File: src/rtl/counter_pkg.sv
// Shared types and helpers for the modulus up/down counter.
package counter_pkg;

  typedef enum logic {RUN, HALT} cnt_state_t;

  // Terminal value for the current direction: MODULUS-1 counting up, 0 counting down.
  function automatic int unsigned terminal_value(input int unsigned modulus, input logic up);
    return up ? modulus - 1 : 0;
  endfunction

endpackage

File: src/rtl/counter_prescaler.sv
// Prescale counter: emits a one-cycle tick on every PRESCALE-th enabled cycle.
module counter_prescaler #(
  parameter int unsigned PRESCALE = 1
) (
  input  logic clk,
  input  logic reset,
  input  logic clr,
  input  logic en,
  output logic tick
);

  if (PRESCALE <= 1) begin : g_bypass
    logic unused_inputs;
    assign unused_inputs = ^{clk, reset, clr};
    assign tick = en;
  end else begin : g_count
    localparam int unsigned CntW = $clog2(PRESCALE);
    localparam logic [CntW-1:0] Last = CntW'(PRESCALE - 1);

    logic [CntW-1:0] cnt_q, cnt_d;

    assign tick = en && (cnt_q == Last);

    always_comb begin
      cnt_d = cnt_q;
      if (clr) begin
        cnt_d = '0;
      end else if (en) begin
        cnt_d = tick ? '0 : cnt_q + 1'b1;
      end
    end

    always_ff @(posedge clk) begin
      if (reset) begin
        cnt_q <= '0;
      end else begin
        cnt_q <= cnt_d;
      end
    end
  end

endmodule

File: src/rtl/mod_updown_counter.sv
// Synchronous modulus up/down counter with load, prescaler, one-shot halt and
// a registered terminal-count pulse.
module mod_updown_counter
  import counter_pkg::*;
#(
  parameter int unsigned WIDTH    = 4,
  parameter int unsigned MODULUS  = 16,
  parameter int unsigned PRESCALE = 1
) (
  input  logic             clk,
  input  logic             reset,
  input  logic             en,
  input  logic             up,
  input  logic             load,
  input  logic [WIDTH-1:0] load_val,
  input  logic             one_shot,
  output logic [WIDTH-1:0] q,
  output logic             tc,
  output logic             done
);

  if (MODULUS < 2 || longint'(MODULUS) > (longint'(1) << WIDTH)) begin : g_bad_modulus
    $error("MODULUS must lie in 2..2**WIDTH");
  end
  if (PRESCALE < 1) begin : g_bad_prescale
    $error("PRESCALE must be at least 1");
  end

  localparam logic [WIDTH-1:0] MaxVal = WIDTH'(MODULUS - 1);

  cnt_state_t       state_q, state_d;
  logic [WIDTH-1:0] cnt_q, cnt_d;
  logic             tc_q, tc_d;
  logic             done_q, done_d;

  logic             running;
  logic             tick;
  logic             step;
  logic             at_term;
  logic [WIDTH-1:0] term_val;
  logic [WIDTH-1:0] load_clamped;

  assign running      = (state_q == RUN);
  assign term_val     = WIDTH'(terminal_value(MODULUS, up));
  assign at_term      = (cnt_q == term_val);
  assign load_clamped = (load_val > MaxVal) ? MaxVal : load_val;
  assign step         = running && tick;

  // The prescaler is frozen while halted so a resumed count starts cleanly after load.
  counter_prescaler #(
    .PRESCALE(PRESCALE)
  ) u_prescaler (
    .clk  (clk),
    .reset(reset),
    .clr  (load),
    .en   (en && running),
    .tick (tick)
  );

  always_comb begin
    cnt_d   = cnt_q;
    tc_d    = 1'b0;
    done_d  = done_q;
    state_d = state_q;
    if (load) begin
      cnt_d   = load_clamped;
      done_d  = 1'b0;
      state_d = RUN;
    end else if (step) begin
      if (at_term) begin
        tc_d = 1'b1;
        if (one_shot) begin
          done_d  = 1'b1;
          state_d = HALT;
        end else begin
          cnt_d = up ? '0 : MaxVal;
        end
      end else begin
        cnt_d = up ? cnt_q + 1'b1 : cnt_q - 1'b1;
      end
    end
  end

  always_ff @(posedge clk) begin
    if (reset) begin
      cnt_q   <= '0;
      tc_q    <= 1'b0;
      done_q  <= 1'b0;
      state_q <= RUN;
    end else begin
      cnt_q   <= cnt_d;
      tc_q    <= tc_d;
      done_q  <= done_d;
      state_q <= state_d;
    end
  end

  assign q    = cnt_q;
  assign tc   = tc_q;
  assign done = done_q;

endmodule

File: config.mk
export PLATFORM = asap7
export DESIGN_NAME = mod_updown_counter
export DESIGN_NICKNAME = d
export VERILOG_FILES = /design/src/rtl/counter_pkg.sv /design/src/rtl/counter_prescaler.sv /design/src/rtl/mod_updown_counter.sv
export SDC_FILE = /design/constraint.sdc
export NUM_CORES = 1
export LEC_CHECK = 0
export ABC_CLOCK_PERIOD_IN_PS = 204
export BUFFER_PORTS_ARGS = -buffer_cell BUFx2_ASAP7_75t_R
export CAP_MARGIN = 30
export CORE_AREA = 1 1 5.1 5.3
export CORNER = BC
export DETAILED_ROUTE_END_ITERATION = 10
export DIE_AREA = 0 0 6.1 6.3
export GPL_TIMING_DRIVEN = 0
export SLEW_MARGIN = 20
export SYNTH_ARGS = -nofsm -noshare
export SYNTH_HDL_FRONTEND = slang
export SYNTH_SLANG_ARGS = --single-unit
File: constraint.sdc
# times in ps, capacitances in fF
create_clock -name clk -period 204 [get_ports clk]
set_input_delay 20.4 -clock clk [delete_from_list [all_inputs] [get_ports clk]]
set_output_delay 20.4 -clock clk [all_outputs]
set_load 1 [all_outputs]
Word-level counts from Yosys, hierarchy flattened
Index checks and enable logic that the tools add are counted.
Word-level totals
  output and inout bits: 6
  input port bits: 10
  register bits after elaboration: 6
Operators by class
  equal/unequal tests: 2
  muxes and demuxes: 8
  $add $sub $neg: 2
  reductions and logical operators: 7
  bitwise gates (word level): 2
Operators with widths (count)
  $mux 4: 7
  $add 4x1->4 const B: 1
  $eq 4x4->1: 1
  $sub 4x1->4 const B: 1
  $ne 3x3->1 const B: 1
  $reduce_and 3->1: 1
  $reduce_or 3->1: 1
  $logic_and 1x1->1: 2
  $not 1->1: 2
  $reduce_and 2->1: 1
  $reduce_bool 2->1: 1
  $reduce_or 2->1: 1
  $mux 1: 1

Depth between registers and ports, before layout
Gate-level depths: netlist of the first run.
  word-level depth: 5
  gate-level depth with buffers: 6
  mapped depth without buffers: 6

Cells and area by module
A second synthesis of the first run with hierarchy kept.
Unflattened totals
  cells, all modules: 50
  area, all modules: 5.832 um2
By module, submodules not included
  mod_updown_counter: cells each 49, seq. area each 1.750 um2, area each 5.759 um2, instances 1
  counter_prescaler: cells each 1, seq. area each 0.000 um2, area each 0.073 um2, instances 1

Least setup slack after synthesis of the first run
OpenSTA, ideal clock, no wires.
  path type: reg2reg
  from: reg cnt_q[0], in the netlist q[0]
  to: reg cnt_q[2], in the netlist q[2]
  arrival: 178.5 ps
  stages on the path, launching flop included: 7
  setup time: 15.3 ps
  required time: 188.7 ps
  setup slack: 10.3 ps
  cells stage by stage: DFFHQNx1 -> INVx1 -> FAx1 -> XOR2x2 -> AND4x2 -> XNOR2x2 -> AO22x1
On the way
  cells in the longest elaborated chain, start to end: 5
  elaborated cells on any way between the ends: 9
  classes of those cells: 2 x add/sub; 2 x eq/ne; 4 x mux; 1 x reduce/logical
RTL lines
  start: declaration: RTL line mod_updown_counter.sv:32  | logic [WIDTH-1:0] cnt_q, cnt_d;
  start signal: assignment: RTL line mod_updown_counter.sv:91  | cnt_q <= cnt_d;
  $sub 4x1->4 / $add 4x1->4 (equally long branches): RTL line mod_updown_counter.sv:79  | cnt_d = up ? cnt_q + 1'b1 : cnt_q - 1'b1;
  $mux 4: RTL line mod_updown_counter.sv:79
  $mux 4: RTL line mod_updown_counter.sv:70  | if (at_term) begin
  $mux 4: RTL line mod_updown_counter.sv:69  | end else if (step) begin
  $mux 4: RTL line mod_updown_counter.sv:65  | if (load) begin
Several ways; a longest one is shown, not always the timed one. The select of a mux whose other input is x is not followed.
A chain may end at the register's enable or synchronous reset.

Worst setup path in the final report of the first run
Ends and elaborated chain as after synthesis.

==> results of run 1 <==
[placed cells by master (no fill, tap or decap), drive strengths merged]
cell type,count
OA21,1
BUF,18
DFFHQN,6
AO21,2
AND5,1
AO32,2
FA,1
NAND2,2
INV,10
OR3,2
OR5,2
AND4,4
NAND3,1
AND3,4
AND2,2
NOR2,2
XNOR2,1
XOR2,1
AO22,1
OR2,3
[cells in the mapped netlist]
cell type | instances | area [µm²]
OA21x2 | 1 | 0.102
INVx2 | 1 | 0.0583
AND4x2 | 4 | 0.467
XOR2x2 | 1 | 0.160
AO32x1 | 2 | 0.233
OR5x1 | 2 | 0.233
AND3x2 | 1 | 0.102
XNOR2x2 | 1 | 0.160
NOR2x1 | 2 | 0.175
OR3x1 | 1 | 0.0875
OR3x2 | 1 | 0.102
NAND3x1 | 1 | 0.160
OR2x2 | 3 | 0.262
FAx1 | 1 | 0.204
INVx1 | 9 | 0.394
AO21x1 | 2 | 0.175
AND5x1 | 1 | 0.117
AND3x1 | 3 | 0.262
AO22x1 | 1 | 0.131
AND2x2 | 2 | 0.175
DFFHQNx1 | 6 | 1.75
NAND2x1 | 2 | 0.175
[logic make-up (layout without fill, tap and decap cells)]
logic type | count (synthesis) | after routing | synth area share
AND/OR/NAND/NOR | 23 | 23 | 0.408
adder cells (fa/ha/maj) | 1 | 1 | 0.0359
XOR/XNOR | 2 | 2 | 0.0564
buffers and inverters | 10 | 28 | 0.0795
AO/OA/AOI/OAI | 6 | 6 | 0.113
flip-flops | 6 | 6 | 0.308
[final timing paths]
path | slack [ps] | cells past startpoint | end | start
worst max-delay path | 7 | 6 | q[2] | q[0]
worst min-delay path | 6 | 2 | q[2] | load_val[2]
worst max register to register | 7 | 6 | q[2] | q[0]
worst min register to register | 51 | 2 | done | done
[layer usage]
layer	track usage	share of wire	wire [µm]
M7	0	0	0
M6	0	0	0
M5	0.0229	0.088	10
M4	0.0333	0.096	11
M3	0.0732	0.46	52
M2	0.0747	0.35	40
[final cells by class]
class / count / area, µm²
clock buffers: 3 / 0.219
inverters: 10 / 0.452
repair buffers: 15 / 1.09
fillers: 107 / 8.53
multi-input cells: 32 / 3.48
well taps: 30 / 0.875
flip-flops and latches: 6 / 1.75
[metrics by stage]
stage,instance area (µm²),setup slack (ps),hold slack (ps),util
floorplan,5.69,10.3,23.0,-
global placement,7.65,3.57,34.8,0.467
detailed placement,7.65,3.20,34.9,0.467
CTS,7.87,7.21,5.88,0.480
global route,7.87,1.32,5.72,0.480
finish,7.87,7.29,6.36,0.480
[power breakdown]
group | leakage (nW) | total, mW | internal [mW] | switching, mW
registers | 0.972 | 0.0530 | 0.0487 | 0.00421
logic | 3.69 | 0.0392 | 0.0221 | 0.0171
clock network | 0.130 | 0.0352 | 0.0195 | 0.0157
total | 4.79 | 0.127 | 0.0903 | 0.0370
[flip-flops by register name, indices dropped and copies added, names as in the netlist]
register  flops
done          1
tc            1
q             4
==> results.toml, run 1 <==
[critical_path]
path_max_fanout = 6
cp_slowest_cell = "DFFHQNx1"
path_buf_inv = 1
arrival_ps = 220
start_kind = "flop"
path_cells = "INVx1, FAx1, XOR2x2, AND4x2, XNOR2x2, AO22x1"
crit_path_end_kind = "flop"
max_stage_delay_ps = 48
crit_type = "reg -> reg"
crit_required_ps = 227
crit_family = "XOR/XNOR gates"

[routing]
via_per_inst = 5.11
wl_um = 114
routedWlPerCell_um = 1.19
ant_nets = 0
drtIter0Drc = 3
vias = 491
drc = 0
first_pass_iters = 2

[yosys]
syn-cell-area_um2 = 5.69
ys_seq_area_frac = 0.308
yosysWarnings = 1
syn_inst = 48
synth_nets = 59
ys_ff_latch = 6
ys_types = 22
syn-mean-instance-area_um2 = 0.118

[clock_tree]
root_buffer = "BUFx2"
cts_max_level = 1
cts_tree = "done"
cts.reportedPaths.clkPinSlew_ps = 9
cts.sinks = 6
clk_latency_ps = 26
postCtsSetupRepairBufs = 0
cts_buffers = 3
cts.path.max_buffers = 2
cts_hold_buf = 0
cts_resized = 0

[place]
hpwl_um = 94
dpl.cell_count = 93
routabilityCongestion = 0.484
io_buffers = 15

[timing]
fin_crit_sh = 0.964
setup_tns_ps = 0
rsz0062_at_grt = "no"
max_freq_mhz = 5080
fin_worst_skew_ps = 0.885
slew_headroom = 0.876
setup_viol = 0
slew_violations = 0
tightest_slew_ps = 39.6
period_minus_slack_ps = 197
hold_viol = 0

[grt]
grt_usage = 0.0410
overflow = 0
grt_pass1_vias = 511
grt_first_pass_wirelength_um = 194
grt_max_degree = 7

[die]
fp-row-count = 15
die_y_um = 6.30
die_x_um = 6.10
core-area_um2 = 16.4
start_util = 0.347
io_pins = 16
dieArea_um2 = 38.4

[pwr]
p_per_area_nw_per_um2 = 16200
leakagePower_nw = 4.79
peakVddDrop_mv = 3.59
power.total_uw = 127

[final_layout]
area_growth_pct = 38.5
num_antenna_cells = 0
drive_gt1_frac = 0.500
fin_cells = 96
fin_nets = 79

[outcome]
status = "finished clean"

[run]
cap_viol_max_count = 0

[hold_path]
hold_class = "in -> reg"
No activity file was read; power rests on OpenSTA's default activity.
==> run 2: changes to the inputs <==
Settings changed: CELL_PAD_IN_SITES_DETAIL_PLACEMENT set to 0, CELL_PAD_IN_SITES_GLOBAL_PLACEMENT set to 2, CORE_AREA 1 1 5.1 5.3 to unset, CORE_MARGIN set to 1, CORE_UTILIZATION set to 28, DIE_AREA 0 0 6.1 6.3 to unset, PLACE_DENSITY_LB_ADDON set to 0.1.
==> results.toml, run 2 (same netlist as run 1, synthesis figures left out) <==
[hold_path]
hold_class = "in -> reg"
whs_path_depth = 2

[place]
hpwl_um = 95.2
pre_cts_slack_ps = 3.03
routabilityCongestion = 0.483
io_buffers = 15

[critical_path]
arrival_ps = 219
crit_start = "q[0]"
path_max_fanout = 6
crit_end = "q[2]"
cp_slowest_cell = "DFFHQNx1"
start_kind = "flop"
max_stage_delay_ps = 48
rrSetupSlack_ps = 7
r2r_end = "q[2]"
crit_path_end_kind = "flop"
crit_family = "XOR/XNOR gates"
crit_required_ps = 226
path_cells = "INVx1, FAx1, XOR2x2, AND4x2, XNOR2x2, AO22x1"
crit_type = "reg -> reg"
worst_r2r_path_depth = 6
r2r_start = "q[0]"
path_buf_inv = 1
path_depth = 6

[clock_tree]
cts.reportedPaths.clkPinSlew_ps = 9
root_buffer = "BUFx2"
cts_buffers = 3
cts.sinks = 6
clk_latency_ps = 26
cts_hold_buf = 0
postCtsSetupRepairBufs = 0
cts_resized = 0
cts_max_level = 1
cts_tree = "done"
cts.path.max_buffers = 2

[grt]
grt_max_degree = 7
overflow = 0
grt_usage = 0.0373
grt_pass1_vias = 465
grt_first_pass_wirelength_um = 190

[timing]
fin_worst_skew_ps = 1.02
slew_violations = 0
slew_headroom = 0.873
max_freq_mhz = 5070
fin_crit_sh = 0.967
setup_tns_ps = 0
hold_viol = 0
setup_viol = 0
tightest_slew_ps = 40.5
setup_ws_ps = 6.76
period_minus_slack_ps = 197
rsz0062_at_grt = "no"

[routing]
ant_nets = 0
via_per_inst = 4.92
wl_um = 111
drc = 0
vias = 482
first_pass_iters = 2
drtIter0Drc = 5
routedWlPerCell_um = 1.13

[final_layout]
final_cell_mix = "BUFx2, INVx1, DFFHQNx1"
num_antenna_cells = 0
drive_gt1_frac = 0.500
fin_nets = 79
area_growth_pct = 39.5
postLayoutCoreUtil = 0.415
largest_reg_flops = 4
layout_commonest_cell = "BUFx2"

[pwr]
leakagePower_nw = 4.79
peakVddDrop_mv = 4.76
p_per_area_nw_per_um2 = 16100

[die]
start_util = 0.297
dieArea_um2 = 42.3
die_x_um = 6.51
fp-row-count = 16
core-area_um2 = 19.1
io_pins = 16
die_y_um = 6.51

[run]
cap_viol_max_count = 0

[outcome]
status = "finished clean"
==> run 2: cell counts in the layout (fill, tap and decap cells not counted) <==
No cell type changed its count.
==> run 2: worst min-delay path by stage <==
stage / start / end / slack (ps)
5_1_grt: load_val[2] / q[2] / 6
3_5_place_dp: load_val[2] / q[2] / 35
3_3_place_gp: load_val[2] / q[2] / 35
4_1_cts: load_val[3] / q[3] / 7
6_report: load_val[3] / q[3] / 7
2_1_floorplan: load_val[2] / q[2] / 23
==> run 2: metrics by stage <==
| step | cell area (µm²) | power, mW | instances | hold slack [ps] |
|---|---|---|---|---|
| finish | 7.93 | 0.127 | 98 | 6.73 |
| global route | 7.93 | 0.133 | 98 | 5.57 |
| floorplan | 5.69 | 0.0827 | 48 | 23.0 |
| detailed placement | 7.71 | 0.0934 | 95 | 35.1 |
| CTS | 7.93 | 0.128 | 98 | 6.57 |
| global placement | 7.71 | 0.0940 | 95 | 35.0 |
==> run 2: per-layer routing <==
layer / routed length (µm) / global-route usage
M7: 0 / 0
M6: 0 / 0
M5: 4 / 0.00922
M4: 9 / 0.0370
M3: 52 / 0.0714
M2: 44 / 0.0665
==> run 2: worst register-to-register path, stage delays in order, from the launching register on <==
cell and delay, ps:
DFFHQNx1 48, INVx1 22, FAx1 25, XOR2x2 30
AND4x2 26, XNOR2x2 25, AO22x1 18
==> run 2: area by class of cell <==
class,count,area [µm²]
inverter,10,0.452
timing repair buffer,15,1.09
multi-input combinational,32,3.48
tap,32,0.933
sequential,6,1.75
fill,101,11.2
clock buffer,3,0.219
==> run 2: report_power, final <==
group	total, mW	internal, mW	switching (mW)
clock	0.0350	0.0195	0.0155
sequential	0.0529	0.0487	0.00417
combinational	0.0394	0.0221	0.0173
total	0.127	0.0903	0.0370
==> run 3: changes to the inputs <==
Settings changed: PLACE_DENSITY set to 0.75, PLACE_DENSITY_LB_ADDON 0.1 to unset.
==> results.toml, run 3 (same netlist as run 1, synthesis figures left out) <==
[final_layout]
area_growth_pct = 39.7
num-fill-cells = 113
drive_gt1_frac = 0.515
multiInputGateArea_um2 = 3.48
largest_reg_flops = 4
num_antenna_cells = 0
fin_nets = 79
final_cell_mix = "BUFx2, INVx1, DFFHQNx1"
fin_cells = 98
fin_area_um2 = 7.95
regArea_um2 = 1.76
layout_commonest_cell = "BUFx2"

[hold_path]
hold_class = "in -> reg"

[timing]
rsz0062_at_grt = "no"
period_minus_slack_ps = 194
setup_viol = 0
tightest_slew_ps = 40.6
slew_headroom = 0.873
slew_violations = 0
hold_viol = 0
fin_worst_skew_ps = 0.944
holdWs_ps = 7.06
max_freq_mhz = 5150
setup_tns_ps = 0
fin_crit_sh = 0.952

[routing]
wl_um = 112
vias = 473
wl_m3_um = 52
drtIter0Drc = 7
drc = 0
routedWlPerCell_um = 1.14
via_per_inst = 4.83
wl_m2_um = 40
ant_nets = 0
dr_wl_m4_um = 11
first_pass_iters = 2

[clock_tree]
cts_tree = "done"
cts_max_level = 1
cts_hold_buf = 0
cts_resized = 0
cts.reportedPaths.clkPinSlew_ps = 9
root_buffer = "BUFx2"
cts.sinks = 6
cts.path.max_buffers = 2
postCtsSetupRepairBufs = 0
cts_buffers = 3
clk_latency_ps = 26

[pwr]
combPwrFrac = 0.308
switching_share = 0.288
clock_power_share = 0.274
p_sw_uw = 36.7
power_frac_seq = 0.418
p_per_area_nw_per_um2 = 16000
peakVddDrop_mv = 5.88
leakagePower_nw = 4.83
p_int_uw = 90.6

[grt]
grt_max_degree = 7
grt_usage = 0.0377
overflow = 0
grt_pass1_vias = 511
grt_first_pass_wirelength_um = 200

[critical_path]
path_cells = "INVx1, FAx1, XOR2x2, AND4x2, XNOR2x2, AO22x1"
path_max_fanout = 6
arrival_ps = 217
path_buf_inv = 1
crit_type = "reg -> reg"
start_kind = "flop"
crit_path_end_kind = "flop"
crit_required_ps = 226
cp_slowest_cell = "DFFHQNx2"
crit_family = "XOR/XNOR gates"
max_stage_delay_ps = 48

[die]
die_x_um = 6.51
dieArea_um2 = 42.3
core-area_um2 = 19.1
die_y_um = 6.51
io_pins = 16
fp-row-count = 16
start_util = 0.297

[outcome]
status = "finished clean"

[place]
postPlaceCellArea_um2 = 7.71
hpwl_um = 96.3
routabilityCongestion = 0.457
dpl.cell_count = 95
io_buffers = 15

[run]
cap_viol_max_count = 0
[run 3: layout make-up]
cell class | instances | area share
clock buffers | 3 | 0.0275
inverters | 10 | 0.0569
flip-flops and latches | 6 | 0.222
multi-input cells | 32 | 0.439
well taps | 32 | 0.117
repair buffers | 15 | 0.138
[run 3: final timing paths]
path | slack [ps] | startpoint | end | depth (start not counted)
max | 10 | q[0] | q[2] | 6
max reg2reg | 10 | q[0] | q[2] | 6
min reg2reg | 50 | done | done | 2
min | 7 | load_val[3] | q[3] | 2
[run 3: power by group through the flow]
stage / clock, mW / combinational [mW] / sequential [mW]
after floorplan: 0 / 0.0292 / 0.0535
after global placement: 0 / 0.0393 / 0.0543
after detailed placement: 0 / 0.0394 / 0.0541
after CTS: 0.0355 / 0.0395 / 0.0531
after global routing: 0.0369 / 0.0412 / 0.0536
final: 0.0349 / 0.0391 / 0.0533
[run 3: layer usage]
layer | up-vias | global-route usage | share of wire
M3 | 25 | 0.0691 | 0.46
M1 | 203 | - | -
M6 | 0 | 0 | 0
M7 | - | 0 | 0
M5 | 0 | 0.0184 | 0.063
M2 | 237 | 0.0737 | 0.36
M4 | 8 | 0.0250 | 0.098
[run 3: stage by stage]
step	util	worst slack, ps	power [mW]
CTS	0.415	4.23	0.128
global placement	0.403	0.264	0.0937
finish	0.415	9.88	0.127
global route	0.415	4.14	0.132
floorplan	-	10.3	0.0827
detailed placement	0.403	0.902	0.0935
